[src/rtl/avalon_dma_burst_splitter.sv]
// avalon_dma_burst_splitter: splits one long DMA request into
// burst commands held on the master's user port until user_done.
//
// Ports:
//   ACLK, ARESETN       clock, async active-low reset
//   req_valid/ready     request handshake (ready only in IDLE)
//   req_write/addr/words request direction, byte address, word count
//   busy, done          request in progress / 1-cycle completion pulse
//   burst_count         bursts issued for the current request
//   user_addr           burst byte address to the master
//   user_read_enable    read command to the master
//   user_write_enable   write command to the master
//   user_word_size      burst length in words to the master
//   user_done           master end-of-burst ack
//
// Optional: `SPLITTER_BOUNDARY_EN keeps bursts inside BOUNDARY.
module avalon_dma_burst_splitter #(
  parameter int C_AVM_ADDR_WIDTH = 32,
  parameter int C_AVM_DATA_WIDTH = 32,
  parameter int LEN_WIDTH        = 24,
  parameter int MAX_BURST        = 128,
  parameter int BOUNDARY         = 4096
) (
  input  logic                        ACLK,
  input  logic                        ARESETN,
  input  logic                        req_valid,
  output logic                        req_ready,
  input  logic                        req_write,
  input  logic [C_AVM_ADDR_WIDTH-1:0] req_addr,
  input  logic [LEN_WIDTH-1:0]        req_words,
  output logic                        busy,
  output logic                        done,
  output logic [15:0]                 burst_count,
  output logic [C_AVM_ADDR_WIDTH-1:0] user_addr,
  output logic                        user_read_enable,
  output logic                        user_write_enable,
  output logic [8:0]                  user_word_size,
  input  logic                        user_done
);

  localparam int AW     = C_AVM_ADDR_WIDTH;
  localparam int BPW    = C_AVM_DATA_WIDTH / 8;
  localparam int LG_BPW = $clog2(BPW);
  localparam int LG_BND = $clog2(BOUNDARY);
  localparam int BW     = LG_BND + 1;
  localparam int CW     = (LEN_WIDTH > BW) ? LEN_WIDTH : BW;

`ifdef SPLITTER_BOUNDARY_EN
  localparam bit BND_EN = 1'b1;
`else
  localparam bit BND_EN = 1'b0;
`endif

  typedef enum logic [1:0] {
    IDLE,
    CALC,
    ISSUE,
    GAP
  } state_t;

  state_t               state;
  state_t               state_n;
  logic [AW-1:0]        cur_addr;
  logic [AW-1:0]        cur_addr_n;
  logic [LEN_WIDTH-1:0] remain;
  logic [LEN_WIDTH-1:0] remain_n;
  logic                 dir;
  logic                 dir_n;
  logic                 busy_n;
  logic                 done_n;
  logic                 rd_n;
  logic                 wr_n;
  logic [AW-1:0]        uaddr_n;
  logic [8:0]           size_n;
  logic [15:0]          cnt_n;

  logic [AW-1:0]        mask;
  logic [BW-1:0]        room_b;
  logic [CW-1:0]        room_w;
  logic [CW-1:0]        rem_w;
  logic [CW-1:0]        max_w;
  logic [CW-1:0]        len_w;

  assign req_ready = (state == IDLE);
  assign mask      = ~AW'(BPW - 1);

  // Words left before the next BOUNDARY-aligned address.
  // cur_addr is word aligned, so the division is exact.
  always_comb begin
    room_b = BW'(BOUNDARY)
           - {1'b0, cur_addr[LG_BND-1:0]};
    room_w = CW'(room_b >> LG_BPW);
    rem_w  = CW'(remain);
    max_w  = CW'(MAX_BURST);
    len_w  = (rem_w < max_w) ? rem_w : max_w;
    if (BND_EN && (room_w < len_w)) begin
      len_w = room_w;
    end
  end

  always_comb begin
    state_n    = state;
    cur_addr_n = cur_addr;
    remain_n   = remain;
    dir_n      = dir;
    busy_n     = busy;
    done_n     = 1'b0;
    rd_n       = user_read_enable;
    wr_n       = user_write_enable;
    uaddr_n    = user_addr;
    size_n     = user_word_size;
    cnt_n      = burst_count;
    unique case (state)
      IDLE: begin
        if (req_valid) begin
          cur_addr_n = req_addr & mask;
          remain_n   = req_words;
          dir_n      = req_write;
          cnt_n      = '0;
          if (req_words == '0) begin
            done_n = 1'b1;
          end else begin
            busy_n  = 1'b1;
            state_n = CALC;
          end
        end
      end
      CALC: begin
        size_n  = 9'(len_w);
        uaddr_n = cur_addr;
        rd_n    = !dir;
        wr_n    = dir;
        state_n = ISSUE;
      end
      ISSUE: begin
        // Dropping the enable on the ack edge keeps the
        // master from seeing a second command.
        if (user_done) begin
          rd_n       = 1'b0;
          wr_n       = 1'b0;
          cur_addr_n = cur_addr
                     + (AW'(user_word_size) << LG_BPW);
          remain_n   = remain
                     - LEN_WIDTH'(user_word_size);
          cnt_n      = burst_count + 16'd1;
          state_n    = GAP;
        end
      end
      GAP: begin
        if (remain != '0) begin
          state_n = CALC;
        end else begin
          state_n = IDLE;
          busy_n  = 1'b0;
          done_n  = 1'b1;
        end
      end
      default: begin
        state_n = IDLE;
        rd_n    = 1'b0;
        wr_n    = 1'b0;
        busy_n  = 1'b0;
      end
    endcase
  end

  always_ff @(posedge ACLK or negedge ARESETN) begin
    if (!ARESETN) begin
      state             <= IDLE;
      cur_addr          <= '0;
      remain            <= '0;
      dir               <= 1'b0;
      busy              <= 1'b0;
      done              <= 1'b0;
      user_read_enable  <= 1'b0;
      user_write_enable <= 1'b0;
      user_addr         <= '0;
      user_word_size    <= '0;
      burst_count       <= '0;
    end else begin
      state             <= state_n;
      cur_addr          <= cur_addr_n;
      remain            <= remain_n;
      dir               <= dir_n;
      busy              <= busy_n;
      done              <= done_n;
      user_read_enable  <= rd_n;
      user_write_enable <= wr_n;
      user_addr         <= uaddr_n;
      user_word_size    <= size_n;
      burst_count       <= cnt_n;
    end
  end

endmodule

[config.mk]
export PLATFORM = asap7
export DESIGN_NAME = avalon_dma_burst_splitter
export DESIGN_NICKNAME = d
export VERILOG_FILES = /design/src/rtl/avalon_dma_burst_splitter.sv
export SDC_FILE = /design/constraint.sdc
export NUM_CORES = 1
export LEC_CHECK = 0
export BUFFER_PORTS_ARGS = -buffer_cell BUFx3_ASAP7_75t_R
export CORE_MARGIN = 1
export CORE_UTILIZATION = 53
export CORNER = TC
export DETAILED_ROUTE_END_ITERATION = 12
export HOLD_SLACK_MARGIN = 8.0
export PLACE_DENSITY = 0.79
export SLEW_MARGIN = 20
export SYNTH_ARGS = -nofsm -noshare
export SYNTH_HDL_FRONTEND = slang
export SYNTH_SLANG_ARGS = --single-unit
[constraint.sdc]
# times in ps, capacitances in fF
create_clock -name ACLK -period 360 [get_ports ACLK]
set_input_delay 72 -clock ACLK [delete_from_list [all_inputs] [get_ports ACLK]]
set_output_delay 72 -clock ACLK [all_outputs]
set_load 5 [all_outputs]
==> out/metrics.csv, run 1 <==
stage,metric,value,unit
clock_network,cts_inserted_buffers,17,
job,maxCapViolations,0,
power,max-vdd-ir-drop,6.66,mV
drt,drt-wirelength-per-cell,2.24,um
finish,final_cell_area,132,um^2
drt,number_of_drc_markers_in_iteration_0,267,
place,place_ws,-1.67,ps
grt,wire_length_of_the_first_global_routing_pass,3.96,mm
setup_path,worstPathMaxFanout,6,
drt,wl,2.58,mm
setup_path,critical-path-slowest-cell,DFFASRHQNx1_ASAP7_75t_R,
clock_network,cts_tree,done,
clock_network,sinks_on_the_clock_net,115,
floorplanning,rows,52,
clock_network,clkSlewWorstSetupHoldPaths,14,ps
drt,drtAntennaViolNets,0,
finish,post-route-util,66.5,%
sta,final-setup-viol-count,0,
place,numPortBuffers,117,
yosys,leading_cell_types_by_total_area_after_synthesis,"DFFASRHQNx1_ASAP7_75t_R (41%), OR3x1_ASAP7_75t_R (4.8%), INVx1_ASAP7_75t_R (4.7%)",
sta,tightestPinTransition,119,ps
finish,final_net_count,1101,
clock_network,h_tree_depth,4,
sta,fmax,2830,MHz
yosys,yosys_most_used_dff,DFFASRHQNx1_ASAP7_75t_R,
sta,slew_headroom,62.7,%
sta,count_of_final_hold_check_violations,0,
setup_path,critical_path.startpoint_type,flop,
power,total_leakage_power,0.100,uW
setup_path,worstPathArrival,417,ps
yosys,mappedNetlistArea,106,um^2
floorplanning,coreArea,198,um^2
setup_path,critical-path-max-stage-delay,71,ps
yosys,main_combinational_cell_family_by_area_after_synthesis,compound AO/OA/AOI/OAI gates,
finish,fillerInstances,1105,
yosys,synth_async_sr_flop_share,100,%
grt,groute.usage.overall,11.7,%
yosys,yosys.cell_count.top_type,DFFASRHQNx1_ASAP7_75t_R,
drt,drt-pass1-iter-count,4,
place,placedCellCount,1105,
drt,drc,0,
setup_path,setup.worst_path.class,reg2reg,
yosys,synth_top_area_share,41.1,%
clock_network,clk_root_buffer_cell,BUFx4_ASAP7_75t_R,
sta,postLayoutSetupSlackWorst,6.49,ps
yosys,syn-mean-instance-area,0.137,um^2
sta,skew,6.98,ps
drt,viasPerCell,7.50,
outcome,run_status,completed,
yosys,synth_cells,776,
finish,layoutNonFillerInstCount,1154,
yosys,post_synth_most_frequent_cells,"DFFASRHQNx1_ASAP7_75t_R (115), INVx1_ASAP7_75t_R (114), OR3x1_ASAP7_75t_R (58), AO21x1_ASAP7_75t_R (51)",
floorplanning,pin_count,123,
finish,area_growth,24.0,%
finish,drive_above_1_share,34.2,%
setup_path,worstPathCellList,XNOR2x2 > OR4x1 > OA211x2 > OA21x2 > BUFx3 > OR3x1 > NOR2x1 > AO221x1,
floorplanning,die_area,261,um^2
grt,via_count_of_the_first_global_routing_pass,7837,
sta,period_needed,354,ps
finish,antenna_cells,0,
finish,seqCellArea,43.6,um^2
setup_path,cp-end-kind,flop,
yosys,ys_ff_latch,115,
clock_network,insertion_delay,85,ps
finish,multi_input_area,53.6,um^2
yosys,yosysUniqueCellTypes,40,
floorplanning,die-height,16.2,um
min_path,worst_hold_path_type,in2async,
grt,grt_start_max_net_pins,48,
floorplanning,die_width,16.2,um
yosys,synth.largest_area_cell,DFFASRHQNx1_ASAP7_75t_R,
floorplanning,initial_core_util,53.7,%
yosys,synth_compound_area_share,23.3,%
place,place.gp.congestion,0.595,
yosys,synth-seq-area-share,41.1,%
drt,dr_total_vias,8657,
place,post_dp_cell_area,125,um^2
yosys,post_synth_xor_area_fraction,4.26,%
sta,final_min_period_over_clock_period,98.2,%
power,p_total,2360,uW
clock_network,clock_tree.buffer_depth,2,
grt,globalRoute.totalOverflow,0,
setup_path,cp_data_required_time,424,ps
power,power_density,17900,nW/um^2
yosys,yosysWarnings,1,
place,post-dp-hpwl,1.83,mm
yosys,synth_fa_ha_area_share,1.37,%
sta,final_max_slew_viol_count,0,
yosys,post_synth_and_or_nand_nor_area_fraction,21.3,%
[power by group]
part           switching (uW)  internal [uW]  leakage [uW]
logic                     655            558        0.0737
registers                 145            560        0.0192
clock network             163            275       0.00751
[through the flow]
| stage | setup TNS [ps] | hold slack, ps |
|---|---|---|
| 6_report | 0 | 12.6 |
| 2_1_floorplan | -0.140 | 50.8 |
| 3_5_place_dp | -3.78 | 60.0 |
| 3_3_place_gp | 0 | 57.1 |
| 5_1_grt | -2.88 | 8.77 |
| 4_1_cts | 0 | 8.91 |
[sequential cells by signal, summed over array words and instances, names as in the netlist, 2 cells and up]
name,cells
user_addr,30
burst_count,16
cur_addr,30
user_word_size,8
state,2
rem_w,24
[critical path, delay by kind of cell, from the launching register on]
kind	cells	cell delay (ps)
buf+inv	1	25
flops	1	71
compound gates	3	101
xor+xnor	1	49
simple gates	3	85
[timing repair]
action / in CTS / in global routing
pin swaps: 1 / 3
gates resized for setup: 5 / 3
hold endpoints to repair: 32 / 3
setup buffers: 2 / 7
setup endpoints to repair: 4 / 11
hold buffers: 3 / 3
gates cloned: 0 / 3
[logic make-up (layout without fill, tap and decap cells)]
| group | after synthesis | count (layout) |
|---|---|---|
| adders and majority gates | 10 | 10 |
| xor gates and xnor gates | 28 | 28 |
| other | 2 | 118 |
| AOI/OAI and AO/OA | 211 | 212 |
| and+or+nand+nor | 244 | 244 |
| DFF | 115 | 115 |
| buffers and inverters | 166 | 323 |
[final cells by class]
type / count / share of cell area [%]
Clock inverter: 6 / 0.365
Tie cell: 118 / 3.92
Clock buffer: 25 / 3.61
Inverter: 115 / 3.88
Timing Repair Buffer: 177 / 12.1
Tap cell: 104 / 2.30
Multi-Input combinational cell: 494 / 40.7
Sequential cell: 115 / 33.1
[per-layer routing]
metal | routed length (um) | track usage (%) | vias to the layer above
M6 | 0 | 0 | 0
M3 | 1310 | 24.4 | 684
M1 | - | - | 3162
M2 | 860 | 26.7 | 4720
M7 | 0 | 0 | -
M5 | 75 | 3.12 | 0
M4 | 333 | 3.03 | 91
[cell usage in the layout, fill, tap and decap left out, types with 26 or more instances in the layout]
cell type	Yosys	routed
AND2x2_ASAP7_75t_R	28	28
BUFx3_ASAP7_75t_R	4	160
DFFASRHQNx1_ASAP7_75t_R	115	115
TIEHIx1_ASAP7_75t_R	1	115
OR3x1_ASAP7_75t_R	58	58
NOR2x1_ASAP7_75t_R	27	26
AND3x1_ASAP7_75t_R	33	33
OA21x2_ASAP7_75t_R	43	44
AO21x1_ASAP7_75t_R	51	51
INVx1_ASAP7_75t_R	114	111
AO32x1_ASAP7_75t_R	36	36
[path summary, 6_finish.rpt]
path	startpoint	to	slack, ps	cells past startpoint
max	user_word_size[5]$_DFFE_PN0P_	cur_addr[19]$_DFFE_PN0P_	6	8
min	ARESETN	user_addr[5]$_DFFE_PN0P_	13	2
max reg2reg	user_word_size[5]$_DFFE_PN0P_	cur_addr[19]$_DFFE_PN0P_	6	8
max in group asynchronous	ARESETN	cur_addr[21]$_DFFE_PN0P_	241	3
min in group ACLK	req_addr[28]	cur_addr[28]$_DFFE_PN0P_	13	2
min reg2reg	busy$_DFFE_PN0P_	busy$_DFFE_PN0P_	59	1
(Power assumes the default switching activity.)
==> run 2, diff against run 1 <==
--- a/config.mk
+++ b/config.mk
@@ -12,6 +12,7 @@
 export DETAILED_ROUTE_END_ITERATION = 12
 export HOLD_SLACK_MARGIN = 8.0
 export PLACE_DENSITY = 0.79
+export REMOVE_ABC_BUFFERS = 1
 export SLEW_MARGIN = 20
 export SYNTH_ARGS = -nofsm -noshare
 export SYNTH_HDL_FRONTEND = slang
==> run 2 against run 1 <==
Combinational power about the same. Sequential cell count unchanged. Largest power group unchanged. Highest routed layer unchanged. Power up 0.30%.
==> out/metrics.csv, run 2 (synthesized netlist as in run 1, its figures left out) <==
stage,metric,value,unit,change
clock_network,cts_tree,done,,
sta,skew,5.26,ps,-1.72 ps
drt,drtAntennaViolNets,0,,unchanged
sta,period_needed,353,ps,-0.471 ps
finish,final_cell_area,132,um^2,+0.44%
clock_network,h_tree_depth,4,,unchanged
setup_path,cp-end-kind,flop,,
clock_network,clock_tree.buffer_depth,2,,unchanged
setup_path,critical_path.most_common_cell,MAJx2_ASAP7_75t_R,,
drt,drt-pass1-iter-count,4,,unchanged
clock_network,clk_root_buffer_cell,BUFx4_ASAP7_75t_R,,
job,maxCapViolations,0,,unchanged
sta,postLayoutSetupSlackWorst,6.96,ps,+0.471 ps
clock_network,insertion_delay,83,ps,-2 ps
floorplanning,initial_core_util,53.7,%,unchanged
drt,drt-wirelength-per-cell,2.19,um,-1.9%
setup_path,cp_data_required_time,422,ps,-2 ps
power,max-vdd-ir-drop,7.56,mV,+13%
drt,m4_wirelength,349,um,+4.8%
setup_path,setup.worst_path.class,reg2reg,,
setup_path,cpLargestDelayFamily,simple AND/OR/NAND/NOR gates,,
setup_path,critical-path-slowest-cell,DFFASRHQNx1_ASAP7_75t_R,,
power,total_leakage_power,0.102,uW,+1.3%
place,place_ws,4.14,ps,+5.81 ps
finish,layout.cells.most_common_list,"BUFx3_ASAP7_75t_R (169), DFFASRHQNx1_ASAP7_75t_R (115), TIEHIx1_ASAP7_75t_R (115), INVx1_ASAP7_75t_R (114), OR3x1_ASAP7_75t_R (58)",,
sta,final-setup-viol-count,0,,unchanged
sta,final_min_period_over_clock_period,98.1,%,-0.13 points
sta,setup_tns,0,ps,unchanged
finish,area_growth,24.6,%,
sta,count_of_final_hold_check_violations,0,,unchanged
finish,seqCellArea,43.6,um^2,unchanged
floorplanning,die-height,16.2,um,unchanged
finish,antenna_cells,0,,unchanged
place,post-dp-hpwl,1.80,mm,-1.3%
floorplanning,rows,52,,unchanged
place,post_dp_cell_area,125,um^2,+0.57%
floorplanning,pin_count,123,,unchanged
min_path,worst_hold_path_type,in2reg,,
setup_path,timing.critical_path.buf_inv,0,,-1
grt,globalRoute.totalOverflow,0,,unchanged
clock_network,clkSlewWorstSetupHoldPaths,14,ps,about the same
finish,drive_above_1_share,34.3,%,+0.12 points
setup_path,worstPathMaxFanout,4,,-2
finish,fillerInstances,1074,,-2.8%
grt,grt_start_max_net_pins,48,,unchanged
grt,via_count_of_the_first_global_routing_pass,7862,,+0.32%
power,power_density,17900,nW/um^2,-0.15%
drt,m2_wire_length,828,um,-3.7%
floorplanning,die_width,16.2,um,unchanged
drt,wl,2.54,mm,-1.5%
sta,final_max_slew_viol_count,0,,unchanged
clock_network,sinks_on_the_clock_net,115,,unchanged
drt,viasPerCell,7.57,,+0.96%
setup_path,worstPathCellList,NOR2x1 > FAx1 > MAJx2 > MAJx2 > OA211x2 > OR2x6 > NOR2x2 > AND5x1 > OR3x1,,
sta,slew_headroom,56.0,%,-6.7 points
floorplanning,coreArea,198,um^2,unchanged
place,numPortBuffers,117,,unchanged
sta,tightestPinTransition,141,ps,+21.5 ps
drt,number_of_drc_markers_in_iteration_0,234,,-12%
grt,groute.usage.overall,11.7,%,-0.074 points
finish,layout_commonest_cell,BUFx3_ASAP7_75t_R,,
drt,m3RoutedLength,1.29,mm,-1.4%
drt,dr_total_vias,8778,,+1.4%
sta,fmax,2830,MHz,+0.13%
finish,final_net_count,1107,,+0.54%
setup_path,critical_path.startpoint_type,flop,,
setup_path,worstPathArrival,415,ps,-2 ps
clock_network,cts_inserted_buffers,17,,unchanged
floorplanning,die_area,261,um^2,unchanged
setup_path,critical-path-max-stage-delay,71,ps,about the same
finish,post-route-util,66.8,%,+0.29 points
finish,multi_input_area,53.7,um^2,+0.27%
place,place.gp.congestion,0.575,,-3.2%
drt,drc,0,,unchanged
grt,wire_length_of_the_first_global_routing_pass,3.92,mm,-0.94%
sta,rsz_0062_raised_after_global_routing,true,,
outcome,run_status,completed,,
==> run 2: power breakdown <==
group | leakage, uW | internal (uW) | total, uW | switching, uW
Clock | 0.00753 | 286 | 435 | 149
Combinational | 0.0750 | 565 | 1220 | 660
Sequential | 0.0192 | 560 | 703 | 143
Total | 0.102 | 1410 | 2360 | 951
==> run 2: layout make-up <==
cell class	instances	area share, %
Multi-Input combinational cell	494	40.6
Sequential cell	115	33.0
Timing Repair Buffer	183	12.5
Tie cell	118	3.90
Clock buffer	29	3.88
Inverter	115	3.81
Tap cell	104	2.29
Clock inverter	1	0.0551
==> run 2: timing repair <==
item | CTS | global route
hold buffers | 3 | 1
pin swaps | 0 | 12
hold endpoints to repair | 32 | 1
gates cloned | 0 | 2
gates resized for setup | 1 | 5
setup buffers | 1 | 9
endpoints found under the setup margin | 2 | 18
==> run 2: path summary, 6_finish.rpt <==
path	end	start	slack [ps]	cells past startpoint
worst max register to register	cur_addr[26]$_DFFE_PN0P_	user_word_size[0]$_DFFE_PN0P_	7	9
worst min register to register	busy$_DFFE_PN0P_	busy$_DFFE_PN0P_	58	1
max in group asynchronous	rem_w[9]$_DFFE_PN0P_	ARESETN	244	3
min in group asynchronous	user_addr[21]$_DFFE_PN0P_	ARESETN	17	2
worst max-delay path	cur_addr[26]$_DFFE_PN0P_	user_word_size[0]$_DFFE_PN0P_	7	9
worst min-delay path	rem_w[14]$_DFFE_PN0P_	req_words[14]	15	2
==> run 2: per-stage QoR <==
| step | cells | total power, uW | hold WS (ps) |
|---|---|---|---|
| finish | 1159 | 2360 | 15.2 |
| global route | 1159 | 2430 | 9.43 |
| CTS | 1147 | 2340 | 8.44 |
| detailed placement | 1113 | 1900 | 58.4 |
| global placement | 1113 | 1880 | 57.2 |
| floorplan | 841 | 1590 | 50.8 |
==> run 2: metal layers <==
layer	part of all wire, %	GRT usage [%]	vias to the layer above
M1	-	-	3174
M2	33	26.8	4771
M3	51	24.6	751
M4	14	2.75	82
M5	2.8	2.62	0
M6	0	0	0
M7	0	0	-
==> run 3, diff against run 2 <==
--- a/config.mk
+++ b/config.mk
@@ -6,12 +6,14 @@
 export NUM_CORES = 1
 export LEC_CHECK = 0
 export BUFFER_PORTS_ARGS = -buffer_cell BUFx3_ASAP7_75t_R
+export CELL_PAD_IN_SITES_DETAIL_PLACEMENT = 1
+export CELL_PAD_IN_SITES_GLOBAL_PLACEMENT = 2
 export CORE_MARGIN = 1
-export CORE_UTILIZATION = 53
+export CORE_UTILIZATION = 35
 export CORNER = TC
 export DETAILED_ROUTE_END_ITERATION = 12
 export HOLD_SLACK_MARGIN = 8.0
-export PLACE_DENSITY = 0.79
+export PLACE_DENSITY_LB_ADDON = 0.1
 export REMOVE_ABC_BUFFERS = 1
 export SLEW_MARGIN = 20
 export SYNTH_ARGS = -nofsm -noshare
==> run 3 against run 2 <==
Sequential cell count did not move. First-iteration DRC count fell by 14%. Cell area is 2.3% higher. Clock skew is 0.64 ps higher.
==> out/metrics.csv, run 3 (synthesized netlist as in run 1, its figures left out) <==
stage,metric,value,unit,change
drt,drt-pass1-iter-count,4,,unchanged
place,numPortBuffers,117,,unchanged
clock_network,insertion_delay,87,ps,+4 ps
clock_network,clkSlewWorstSetupHoldPaths,15,ps,about the same
power,power_density,17800,nW/um^2,-0.34%
setup_path,timing.rr.end,rem_w[18]$_DFFE_PN0P_,,
drt,m3RoutedLength,1.45,mm,+12%
grt,globalRoute.totalOverflow,0,,unchanged
finish,post-route-util,45.0,%,-22 points
place,placedCellCount,1148,,+3.1%
drt,viasPerCell,7.27,,-3.9%
setup_path,worst_reg2reg_path_length_in_cells,11,,+2
floorplanning,pin_count,123,,unchanged
floorplanning,die_width,19.4,um,+20%
sta,tightestPinTransition,130,ps,-11.2 ps
finish,drive_above_1_share,36.0,%,+1.7 points
sta,postLayoutSetupSlackWorst,4.17,ps,-2.79 ps
finish,layout.cells.most_common_list,"BUFx3_ASAP7_75t_R (182), DFFASRHQNx1_ASAP7_75t_R (115), TIEHIx1_ASAP7_75t_R (115), INVx1_ASAP7_75t_R (112), OR3x1_ASAP7_75t_R (58)",,
sta,final_max_slew_viol_count,0,,unchanged
grt,wire_length_of_the_first_global_routing_pass,4.50,mm,+15%
grt,grt_start_max_net_pins,40,,-17%
min_path,timing.hold.worst.start,req_addr[19],,
power,total_leakage_power,0.105,uW,+3.2%
finish,area_growth,27.4,%,
drt,drtAntennaViolNets,0,,unchanged
sta,final-setup-viol-count,0,,unchanged
power,max-vdd-ir-drop,4.13,mV,-45%
grt,via_count_of_the_first_global_routing_pass,8251,,+4.9%
sta,rsz_0062_raised_after_global_routing,true,,
setup_path,cp-end-kind,flop,,
sta,fmax,2810,MHz,-0.78%
min_path,worst_hold_path_type,in2reg,,
clock_network,cts_tree,done,,
drt,wl,2.95,mm,+16%
place,place_ws,-1.43,ps,-5.57 ps
floorplanning,rows,64,,+23%
drt,drt-wirelength-per-cell,2.44,um,+11%
drt,number_of_drc_markers_in_iteration_0,202,,-14%
setup_path,worstPathArrival,423,ps,+7 ps
sta,final.hold.worst_slack,13.0,ps,-2.22 ps
place,place.gp.congestion,0.541,,-6.0%
grt,groute.usage.overall,9.49,%,-2.2 points
setup_path,timing.critical_path.from,user_word_size[0]$_DFFE_PN0P_,,
setup_path,critical_path.startpoint_type,flop,,
sta,skew,5.89,ps,+0.637 ps
floorplanning,initial_core_util,35.3,%,-18 points
setup_path,cp_data_required_time,427,ps,+5 ps
clock_network,cts_inserted_buffers,17,,unchanged
drt,m4_wirelength,187,um,-46%
floorplanning,coreArea,300,um^2,+52%
floorplanning,die_area,377,um^2,+44%
min_path,worstHoldEndpoint,cur_addr[19]$_DFFE_PN0P_,,
setup_path,timing.rr.start,user_word_size[0]$_DFFE_PN0P_,,
sta,count_of_final_hold_check_violations,0,,unchanged
clock_network,sinks_on_the_clock_net,115,,unchanged
sta,slew_headroom,59.5,%,+3.5 points
outcome,run_status,completed,,
clock_network,h_tree_depth,4,,unchanged
finish,final_net_count,1133,,+2.3%
finish,final_cell_area,135,um^2,+2.3%
sta,period_needed,356,ps,+2.79 ps
drt,dr_total_vias,8810,,+0.36%
finish,antenna_cells,0,,unchanged
floorplanning,die-height,19.4,um,+20%
drt,m2_wire_length,1.24,mm,+50%
setup_path,worstPathMaxFanout,15,,+11
sta,final_min_period_over_clock_period,98.8,%,+0.78 points
clock_network,clock_tree.buffer_depth,2,,unchanged
clock_network,clk_root_buffer_cell,BUFx4_ASAP7_75t_R,,
min_path,timing.hold.worst_path_depth,2,,unchanged
job,maxCapViolations,0,,unchanged
setup_path,timing.reg2reg.setup_slack,4,ps,-3 ps
setup_path,setup.worst_path.class,reg2reg,,
place,post-dp-hpwl,2.14,mm,+19%
drt,drc,0,,unchanged
finish,layout_commonest_cell,BUFx3_ASAP7_75t_R,,
finish,layoutNonFillerInstCount,1211,,+4.5%
place,post_dp_cell_area,127,um^2,+1.4%
## run 3: cell count changes in the layout (fill, tap and decap cells not counted), moves of 2 or more
cell	change
BUFx10_ASAP7_75t_R	-2
INVx2_ASAP7_75t_R	+2
BUFx2_ASAP7_75t_R	+6
BUFx3_ASAP7_75t_R	+13
INVx1_ASAP7_75t_R	-2
INVx3_ASAP7_75t_R	+2
INVx5_ASAP7_75t_R	+5
## run 3: cell type report
cell class              instances  area (um^2)
clock buffers                  23         4.40
clock inverters                 9        0.816
fillers                      1986          165
inverters                     115         5.07
multi-input cells             494         53.6
flip-flops and latches        115         43.6
well taps                     128         3.73
tie cells                     118         5.16
repair buffers                209         18.8
## run 3: worst max path at each step
stage,end,cells after the start
2_1_floorplan,rem_w[13]$_DFFE_PN0P_,5
3_3_place_gp,rem_w[12]$_DFFE_PN0P_,10
3_5_place_dp,rem_w[14]$_DFFE_PN0P_,10
4_1_cts,cur_addr[26]$_DFFE_PN0P_,9
5_1_grt,rem_w[18]$_DFFE_PN0P_,11
6_report,rem_w[18]$_DFFE_PN0P_,11
## run 3: layer usage
layer	share of wire (%)	up-vias	global-route usage (%)
M7	0	-	0
M6	0	0	0
M5	2.5	0	2.31
M4	6.3	86	2.38
M3	49	402	19.1
M2	42	5093	22.4
M1	-	3229	-
## run 3: report_power, final
part / switching, uW / internal (uW) / total [uW]
clock network: 177 / 262 / 440
logic: 678 / 591 / 1270
registers: 139 / 560 / 699
total: 995 / 1410 / 2410
## run 3: timing repair
action	in CTS	in global routing
setup endpoints to repair	6	16
endpoints found under the hold margin	39	9
setup buffers	3	12
hold buffers	5	9
pin swaps	0	11
gates resized for setup	1	6
cloned	1	1
## run 3: through the flow
| step | power (uW) | setup TNS [ps] |
|---|---|---|
| global placement | 1930 | 0 |
| finish | 2410 | 0 |
| floorplan | 1590 | -9037 |
| detailed placement | 1940 | -2.82 |
| CTS | 2390 | 0 |
| global route | 2500 | -5.04 |
## run 3: worst max-delay path: stages (launching register included)
cell                     delay (ps)
DFFASRHQNx1_ASAP7_75t_R          68
INVx1_ASAP7_75t_R                16
AND2x2_ASAP7_75t_R               25
FAx1_ASAP7_75t_R                 29
MAJx2_ASAP7_75t_R                33
MAJx2_ASAP7_75t_R                28
AOI221x1_ASAP7_75t_R             15
AO22x1_ASAP7_75t_R               32
BUFx6f_ASAP7_75t_R               23
BUFx3_ASAP7_75t_R                24
AOI211x1_ASAP7_75t_R             13
OR2x2_ASAP7_75t_R                24
